[src/rtl/dcache_pkg.sv]
// Shared types and defaults for the dcache control slice.
package dcache_pkg;

  localparam int DCACHE_INDEX_BITS = 8;

  typedef enum logic [2:0] {
    IDLE,
    READ,
    CHECK,
    WB,
    CLEAR,
    DONE
  } flush_state_t;

endpackage

[src/rtl/dcache_flush_ctrl.sv]
// Dirty-bit array port arbiter: pipeline passthrough when idle, otherwise a
// flush walker that writes back and clears every dirty line.
module dcache_flush_ctrl
  import dcache_pkg::*;
#(
  parameter int INDEX_BITS = DCACHE_INDEX_BITS
) (
  input  logic                  clock,
  input  logic                  aclr,
  input  logic                  flush_req,
  output logic                  flush_busy,
  output logic                  flush_done,
  output logic                  pipe_stall,
  input  logic                  pipe_rden,
  input  logic [INDEX_BITS-1:0] pipe_rdaddress,
  input  logic                  pipe_wren,
  input  logic [INDEX_BITS-1:0] pipe_wraddress,
  input  logic                  pipe_wdata,
  output logic                  bit_rden,
  output logic [INDEX_BITS-1:0] bit_rdaddress,
  output logic                  bit_wren,
  output logic [INDEX_BITS-1:0] bit_wraddress,
  output logic                  bit_wdata,
  input  logic                  bit_q,
  output logic                  wb_req,
  output logic [INDEX_BITS-1:0] wb_index,
  input  logic                  wb_ack
);

  localparam logic [INDEX_BITS-1:0] LAST_IDX = '1;

  flush_state_t          state;
  logic [INDEX_BITS-1:0] idx;
  logic                  idle;

  always_ff @(posedge clock) begin
    if (aclr) begin
      state <= IDLE;
      idx   <= '0;
    end else begin
      case (state)
        IDLE: if (flush_req) begin
          state <= READ;
          idx   <= '0;
        end
        READ: state <= CHECK;
        CHECK: begin
          if (bit_q)                state <= WB;
          else if (idx == LAST_IDX) state <= DONE;
          else begin
            idx   <= idx + INDEX_BITS'(1);
            state <= READ;
          end
        end
        WB: if (wb_ack) state <= CLEAR;
        CLEAR: begin
          if (idx == LAST_IDX) state <= DONE;
          else begin
            idx   <= idx + INDEX_BITS'(1);
            state <= READ;
          end
        end
        DONE:    state <= IDLE;
        default: state <= IDLE;
      endcase
    end
  end

  // Outside IDLE every array strobe comes from state alone, so wb_ack never
  // reaches the array ports combinationally.
  always_comb begin
    idle          = (state == IDLE);
    flush_busy    = !idle;
    pipe_stall    = !idle;
    flush_done    = (state == DONE);
    wb_req        = (state == WB);
    wb_index      = idx;
    bit_rden      = idle ? pipe_rden      : (state == READ);
    bit_rdaddress = idle ? pipe_rdaddress : idx;
    bit_wren      = idle ? pipe_wren      : (state == CLEAR);
    bit_wraddress = idle ? pipe_wraddress : idx;
    bit_wdata     = idle & pipe_wdata;
  end

endmodule

[config.mk]
export PLATFORM = ihp-sg13g2
export DESIGN_NAME = dcache_flush_ctrl
export DESIGN_NICKNAME = d
export VERILOG_FILES = /design/src/rtl/dcache_pkg.sv /design/src/rtl/dcache_flush_ctrl.sv
export SDC_FILE = /design/constraint.sdc
export NUM_CORES = 1
export LEC_CHECK = 0
export BUFFER_PORTS_ARGS = -buffer_cell sg13g2_buf_4
export CORE_MARGIN = 22
export CORE_UTILIZATION = 30
export CTS_CLUSTER_SIZE = 6
export DETAILED_ROUTE_END_ITERATION = 6
export PLACE_DENSITY = 0.66
export SLEW_MARGIN = 10
export SYNTH_ARGS = -nofsm -noshare
export SYNTH_HDL_FRONTEND = slang
export SYNTH_SLANG_ARGS = --single-unit
[constraint.sdc]
create_clock -name clock -period 3.2 [get_ports clock]
set_input_delay 0.48 -clock clock [delete_from_list [all_inputs] [get_ports clock]]
set_output_delay 0.48 -clock clock [all_outputs]
set_load 0.02 [all_outputs]
# Yosys cells after proc, flatten, opt, wreduce, memory -nomap -nowiden
# Cells that the tools add are included.
# Widths: inputs -> output; s select.
[classes] addsub=1 multipliers=0 div=0 n_lt_le_gt_ge=0 eq_ne=9 n_shift=0 mux=13 bitwise=1 n_reduce_logical=5
[op_table] cell="$mux 8" count=5
[op_table] cell="$pmux 8 s3" count=1
[op_table] cell="$pmux 3 s5" count=1
[op_table] cell="$mux 3" count=4
[op_table] cell="$add 8x1->8 const B" count=1
[op_table] cell="$eq 8x8->1 const B" count=1
[op_table] cell="$eq 3x2->1 const B" count=2
[op_table] cell="$eq 3x3->1 const B" count=2
[op_table] cell="$ne 2x2->1 const B" count=2
[op_table] cell="$eq 3x1->1 const B" count=1
[op_table] cell="$logic_not 3->1" count=1
[op_table] cell="$reduce_and 3->1" count=1
[op_table] cell="$reduce_bool 3->1" count=1
[op_table] cell="$mux 1" count=2
[op_table] cell="$ne 2x1->1 const B" count=1
[op_table] cell="$reduce_and 2->1" count=1
[op_table] cell="$and 1x1->1" count=1
[op_table] cell="$logic_not 1->1" count=1
[totals] ff_bits=11 latch_bits=0 ram_bits=0 rom_bits=0 inputBits=24 out_inout_bits=31 wordCells=31 memories=0

# Logic depth before layout (Yosys ltp)
# Gate-level depths: netlist of run 1.
[logic_depth] word_depth=4 depth_mapped=6 depth_no_buf=4

# Worst setup path before layout of run 1
# OpenSTA, ideal clock, no wires.
[synth_timing] kind="flip-flop to output port" startpoint="register state[0]" endpoint="output port pipe_stall" t_arrival_ns=0.914 t_required_ns=2.720 slack_ns=1.806 path_stages_with_launch=6 n_path_buf=3 path_cell_list="dfrbpq_1 -> buf_1 -> nor3_2 -> buf_1 -> inv_1 -> buf_1"
[synth_between] elab_chain_cells=2
[synth_lines] item="start, declared" line_no="dcache_flush_ctrl.sv:32" text="flush_state_t state;"
[synth_lines] item="start signal, assigned" line_no="dcache_flush_ctrl.sv:38" text="state <= IDLE;"
[synth_lines] item="start signal, assigned" line_no="dcache_flush_ctrl.sv:43" text="state <= READ;"
[synth_lines] item="start signal, assigned" line_no="dcache_flush_ctrl.sv:46" text="READ: state <= CHECK;"
[synth_lines] item="$logic_not 3->1" line_no="dcache_flush_ctrl.sv:72" text="idle = (state == IDLE);"
[synth_lines] item="$logic_not 1->1"
[synth_lines] item="end, declared" line_no="dcache_flush_ctrl.sv:13" text="output logic pipe_stall,"
# No other way between the ends.

# Final worst setup path of run 1
[layout_timing] startpoint="register state[2]" endpoint="output port bit_wraddress[5]"
[layout_between] elab_chain_cells=2
[layout_lines] item="$logic_not 3->1" line_no="dcache_flush_ctrl.sv:72"
[layout_lines] item="$mux 8" line_no="dcache_flush_ctrl.sv:81" text="bit_wraddress = idle ? pipe_wraddress : idx;"
[layout_lines] item="end, declared" line_no="dcache_flush_ctrl.sv:22" text="output logic [INDEX_BITS-1:0] bit_wraddress,"
# No other way between the ends.

==> results of run 1 <==
[critical path, stage by stage (launching register included)]
cell and delay, ns:
dfrbpq_1 0.26, nor3_2 0.23, buf_1 0.21, buf_1 0.18, nand2_1 0.08, o21ai_1 0.05
buf_4 0.13
[placed cells by master, fill, tap and decap left out, types with 5 or more instances in the layout]
master / count
nand2_1: 19
mux2_1: 5
buf_4: 57
inv_1: 13
nand4_1: 5
buf_1: 11
dfrbpq_1: 11
o21ai_1: 20
a221oi_1: 8
tiehi: 11
nor2_1: 6
nand2b_1: 6
or4_1: 5
[sequential cells by signal (all words and copies together), names as in the netlist]
name and cells:
state 3, wb_index 8
[final cells by class]
cell class,count,area (um2)
Tie cell,11,79.8
Timing Repair Buffer,65,864
Multi-Input combinational cell,100,1030
Sequential cell,11,539
Clock inverter,1,5.44
Inverter,12,65.3
Fill cell,381,3220
Clock buffer,3,43.5
[metrics by stage]
stage / cells / setup slack, ns / hold WS, ns / area (um2)
3_3_place_gp: 199 / 1.64 / 0.360 / 2580
4_1_cts: 203 / 1.39 / 0.378 / 2630
2_1_floorplan: 146 / 1.81 / 0.333 / 1870
5_1_grt: 203 / 1.24 / 0.397 / 2630
3_5_place_dp: 199 / 1.60 / 0.367 / 2580
6_report: 203 / 1.41 / 0.379 / 2630
[layer usage]
layer	track usage (%)	wire, um	vias up
Metal1	-	-	615
Metal2	13.0	2870	481
Metal3	6.95	1990	10
Metal4	0	51	0
Metal5	0	0	-
[how the worst min path moves through the flow]
stage / start / endpoint / cells after the start
CTS: wb_index[5] / wb_index[5] / 2
global placement: state[2] / state[1] / 1
floorplan: state[2] / state[1] / 2
finish: wb_index[5] / wb_index[5] / 2
global route: wb_index[5] / wb_index[5] / 2
detailed placement: wb_index[5] / wb_index[5] / 2
[power groups by stage]
stage	registers, mW	logic, mW	clock network, mW
after floorplan	0.193	0.0726	0
after global placement	0.193	0.135	0
after detailed placement	0.194	0.135	0
after CTS	0.191	0.135	0.0692
after global routing	0.191	0.146	0.0728
final	0.191	0.134	0.0675
[cell families (layout without fill, tap and decap cells)]
| logic type | after synthesis | after routing | synth area share [%] |
|---|---|---|---|
| xor gates and xnor gates | 1 | 1 | 0.806 |
| other | 1 | 11 | 0.403 |
| AOI/OAI and AO/OA | 32 | 32 | 18.7 |
| DFF | 11 | 11 | 29.9 |
| buffers and inverters | 24 | 81 | 12.6 |
| muxes | 5 | 5 | 5.04 |
| and+or+nand+nor | 62 | 62 | 32.5 |
==> metrics.cfg, run 1 <==
[outcome]
status = completed

[worst_setup_path]
r2r-end = wb_index[3]
endpoint = bit_wraddress[5]
r2r_setup_slack_ns = 1.85
cp_max_fo = 8
reg2reg_from = state[0]
cp-start-kind = flip-flop
crit_required_ns = 2.72
startpoint = state[2]
reg2regPathDepth = 6
path_class = reg -> out
endpoint_kind = output port
worstPathArrival_ns = 1.31

[die]
tap_cells = 0
die_h_um = 121
start_util_pct = 30.8
rows = 20
num_io_pins = 55
core_um2 = 5840
dieWidth_um = 121
dieArea_um2 = 14800

[timing]
tns_ns = 0
fin_skew_ns = 0.00412
fin_crit_sh_pct = 56.1
fin_crit_ns = 1.79
rsz0062_at_grt = no
slew_viol_final = 0
final_hold_viol_count = 0
worst_slew_pin_slew_ns = 0.274
drv_fanout = 0
max_clock_freq_mhz = 557
setup_viol = 0
max_slew_margin_pct = 89.1

[yosys]
synth_most_common_cell = o21ai_1
ys_warn_count = 1
ys.flop_type = dfrbpq_1
ys_seq_elements = 11
seq_area_frac_synth_pct = 29.9
synth_area_leaders = dfrbpq_1 (30%), o21ai_1 (10%), nand2_1 (7.7%), a221oi_1 (6.4%), buf_8 (5.2%)
yosysUniqueCellTypes = 31
yosysTopAreaCell = dfrbpq_1
synth_common_cells = o21ai_1 (20), nand2_1 (19), inv_1 (12), dfrbpq_1 (11), a221oi_1 (8)
syn_inst = 136
syn_area_um2 = 1800
synth_area_per_cell_um2 = 13.2
synth.top_cell.area_share_pct = 29.9

[placement]
portBuffers = 54
dpl.hpwl_mm = 4.24
gp_congestion = 0.510

[drt]
routedWlPerCell_um = 24.2
ant_nets = 0
first_pass_iters = 4
drt-total-wl_mm = 4.91
drc = 0
drt_iter0_drc = 49
vias_per_cell = 5.45
vias = 1106

[pwr]
p_switching_mw = 0.103
power.density_nw_per_um2 = 149
p_leak_nw = 215
power_switching_share_pct = 26.2
clkPwrFrac_pct = 17.2
power_mw = 0.392
seqPwrFrac_pct = 48.7
p_int_mw = 0.289
ir_worst_vdd_mv = 0.835
combPwrFrac_pct = 34.0

[cts]
cts_buffers = 3
clkSlewWorstSetupHoldPaths_ns = 0.05
h-tree-depth = 1
cts_setup_buffers = 0
clk_latency_ns = 0.17
cts_resized = 0
ctsRootBufferMaster = buf_4
cts_hold_repair.buffers = 0
cts.sinks = 11
cts_buffer_depth = 2
cts_tree = done

[final_layout]
area_delta_synth_final_pct = 45.7
drive_gt1_share_pct = 29.6
fin_util_pct = 44.9
nets = 228
antenna_cells = 0

[grt]
antenna_found_initial = 0
grt_pass1_vias = 1153
grt_max_degree = 9
overflow = 0
grt.total_usage_pct = 4.78
grt_first_pass_wirelength_mm = 7.70

[flow_run]
maxCapViolCount = 0

[hold_path]
hp-class = reg -> reg

Note: power is estimated with default switching activity, not from simulation.
==> run 2, diff against run 1 <==
==> constraint.sdc (replaced) <==
create_clock -name clock -period 1.8 [get_ports clock]
set_input_delay 0.27 -clock clock [delete_from_list [all_inputs] [get_ports clock]]
set_output_delay 0.27 -clock clock [all_outputs]
set_load 0.02 [all_outputs]
==> run 2 against run 1 <==
Effect of this change: via count grew 1.7%; sequential cell count unchanged; register-to-register slack lost 1.4 ns; clock-buffer cell count is the same; core utilization grew 0.12 points; die area unchanged; sequential share of layout area is 0.057 points lower; wire length is 0.98% higher; clock skew shrank 0.0020 ns; combinational power up 78%; critical path type unchanged.
==> metrics.cfg, run 2 (synthesized netlist as in run 1, its figures left out) <==
[cts]
cts_buffers = 3  ; unchanged
h-tree-depth = 1  ; unchanged
cts_hold_repair.buffers = 0  ; unchanged
clk_latency_ns = 0.17  ; about the same
cts_resized = 0  ; unchanged
cts.sinks = 11  ; unchanged
cts_buffer_depth = 2  ; unchanged
cts_setup_buffers = 0  ; unchanged
clkSlewWorstSetupHoldPaths_ns = 0.04  ; was 0.05 ns
ctsRootBufferMaster = buf_4  ; unchanged
cts_tree = done  ; unchanged

[worst_setup_path]
critical_path.top_delay_family = buffers and inverters  ; unchanged
r2r-end = wb_index[6]  ; was wb_index[3]
reg2reg_from = state[1]  ; was state[0]
endpoint_kind = output port  ; unchanged
crit_path_cell_trace = nor3_2 -> buf_1 -> buf_1 -> nand2_1 -> o21ai_1 -> buf_4  ; unchanged
cp_slowest_cell = dfrbpq_1  ; unchanged
cp_common_cell = buf_1  ; unchanged
worstPathArrival_ns = 1.17  ; was 1.31 ns
cp_num_buf_inv = 3  ; unchanged
cp_max_fo = 8  ; unchanged
reg2regPathDepth = 6  ; unchanged
cp-start-kind = flip-flop  ; unchanged
path_class = reg -> out  ; unchanged
startpoint = state[2]  ; unchanged
slowest_delay_ns = 0.26  ; about the same
crit_required_ns = 1.53  ; was 2.72 ns
r2r_setup_slack_ns = 0.46  ; was 1.85 ns

[final_layout]
antenna_cells = 0  ; unchanged
largest_reg_flops = 8  ; unchanged
final_cell_mix = buf_4 (57), o21ai_1 (20), nand2_1 (19), inv_1 (13), buf_1 (12)  ; was buf_4 (57), o21ai_1 (20), nand2_1 (19), inv_1 (13)
area_delta_synth_final_pct = 46.1  ; was 45.7%
drive_gt1_share_pct = 29.4  ; was 29.6%
nets = 229  ; was 228
fin_util_pct = 45.1  ; was 44.9%
stdcell_area_um2 = 2630  ; about the same
final_common_cell = buf_4  ; unchanged

[pwr]
power.density_nw_per_um2 = 265  ; was 149 nW/um2
p_leak_nw = 216  ; was 215 nW
power_mw = 0.696  ; was 0.392 mW
ir_worst_vdd_mv = 1.47  ; was 0.835 mV

[drt]
wirelength_metal2_mm = 2.80  ; was 2.87 mm
drt-total-wl_mm = 4.96  ; was 4.91 mm
vias_per_cell = 5.51  ; was 5.45
routed-wl-metal4_um = 105  ; was 51 um
vias = 1125  ; was 1,106
routedWlPerCell_um = 24.3  ; was 24.2 um
first_pass_iters = 4  ; unchanged
ant_nets = 0  ; unchanged
drt_iter0_drc = 68  ; was 49
drc = 0  ; unchanged
metal3_length_mm = 2.05  ; was 1.99 mm

[die]
dieArea_um2 = 14800  ; unchanged
core_um2 = 5840  ; unchanged
dieWidth_um = 121  ; unchanged
rows = 20  ; unchanged
start_util_pct = 30.8  ; unchanged
tap_cells = 0  ; unchanged
die_h_um = 121  ; unchanged
num_io_pins = 55  ; unchanged

[hold_path]
hp-class = in -> reg  ; was reg -> reg
hold_end = wb_index[3]  ; was wb_index[5]
hold_start = aclr  ; was wb_index[5]
hold_path_depth = 2  ; unchanged

[placement]
gp_congestion = 0.516  ; was 0.510
dpl_cell_area_um2 = 2580  ; about the same
portBuffers = 54  ; unchanged
dpl.hpwl_mm = 4.27  ; was 4.24 mm

[outcome]
status = completed  ; unchanged

[timing]
drv_fanout = 0  ; unchanged
slew_viol_final = 0  ; unchanged
fin_skew_ns = 0.00214  ; was 0.00412 ns
worst_slew_pin_slew_ns = 0.302  ; was 0.274 ns
holdWs_ns = 0.244  ; was 0.379 ns
max_clock_freq_mhz = 694
fin_crit_sh_pct = 80.0
max_slew_margin_pct = 88.0  ; was 89.1%
final_hold_viol_count = 0  ; unchanged
rsz0062_at_grt = no  ; unchanged
setup_viol = 0  ; unchanged
tns_ns = 0  ; unchanged
fin_crit_ns = 1.44

[grt]
grt.total_usage_pct = 4.82  ; was 4.78%
grt_first_pass_wirelength_mm = 7.78  ; was 7.70 mm
antenna_found_initial = 0  ; unchanged
grt_pass1_vias = 1188  ; was 1,153
overflow = 0  ; unchanged
grt_max_degree = 9  ; unchanged

[flow_run]
maxCapViolCount = 0  ; unchanged

## run 2: cell types whose count changed in the layout (fill, tap and decap cells not counted)
cell / change
buf_1: +1
## run 2: worst max-delay path by stage
stage | endpoint | slack (ns) | depth (start not counted)
floorplan | pipe_stall | 0.62 | 5
global placement | wb_index[6] | 0.51 | 6
detailed placement | wb_index[6] | 0.49 | 6
CTS | bit_rdaddress[0] | 0.34 | 6
global route | bit_wraddress[0] | 0.23 | 6
finish | bit_rdaddress[0] | 0.36 | 6
## run 2: final cells by class
| class | instances | area [um2] |
|---|---|---|
| Clock buffer | 3 | 43.5 |
| Clock inverter | 1 | 5.44 |
| Fill cell | 373 | 3210 |
| Inverter | 12 | 65.3 |
| Multi-Input combinational cell | 100 | 1030 |
| Sequential cell | 11 | 539 |
| Tie cell | 11 | 79.8 |
| Timing Repair Buffer | 66 | 871 |
## run 2: report_power, final
part / internal [mW] / total [mW] / switching (mW)
logic: 0.116 / 0.239 / 0.123
registers: 0.336 / 0.340 / 0.00339
clock network: 0.0630 / 0.118 / 0.0552
total: 0.515 / 0.696 / 0.181
## run 2: worst register-to-register path, stage delays in order (launching register included)
cell and delay, ns:
dfrbpq_1 0.20, buf_1 0.17, nor2b_1 0.16, a22oi_1 0.20
buf_1 0.18, or3_1 0.15, a221oi_1 0.14
## run 2: through the flow
stage | cells | setup slack [ns]
finish | 204 | 0.360
global route | 204 | 0.234
CTS | 204 | 0.335
detailed placement | 200 | 0.492
global placement | 200 | 0.511
floorplan | 146 | 0.616
## run 2: metal layers
metal / GRT usage, % / vias to the layer above / share of wire (%)
Metal5: 0 / - / 0
Metal3: 7.25 / 28 / 41
Metal2: 12.7 / 480 / 56
Metal1: - / 617 / -
Metal4: 0 / 0 / 2.1
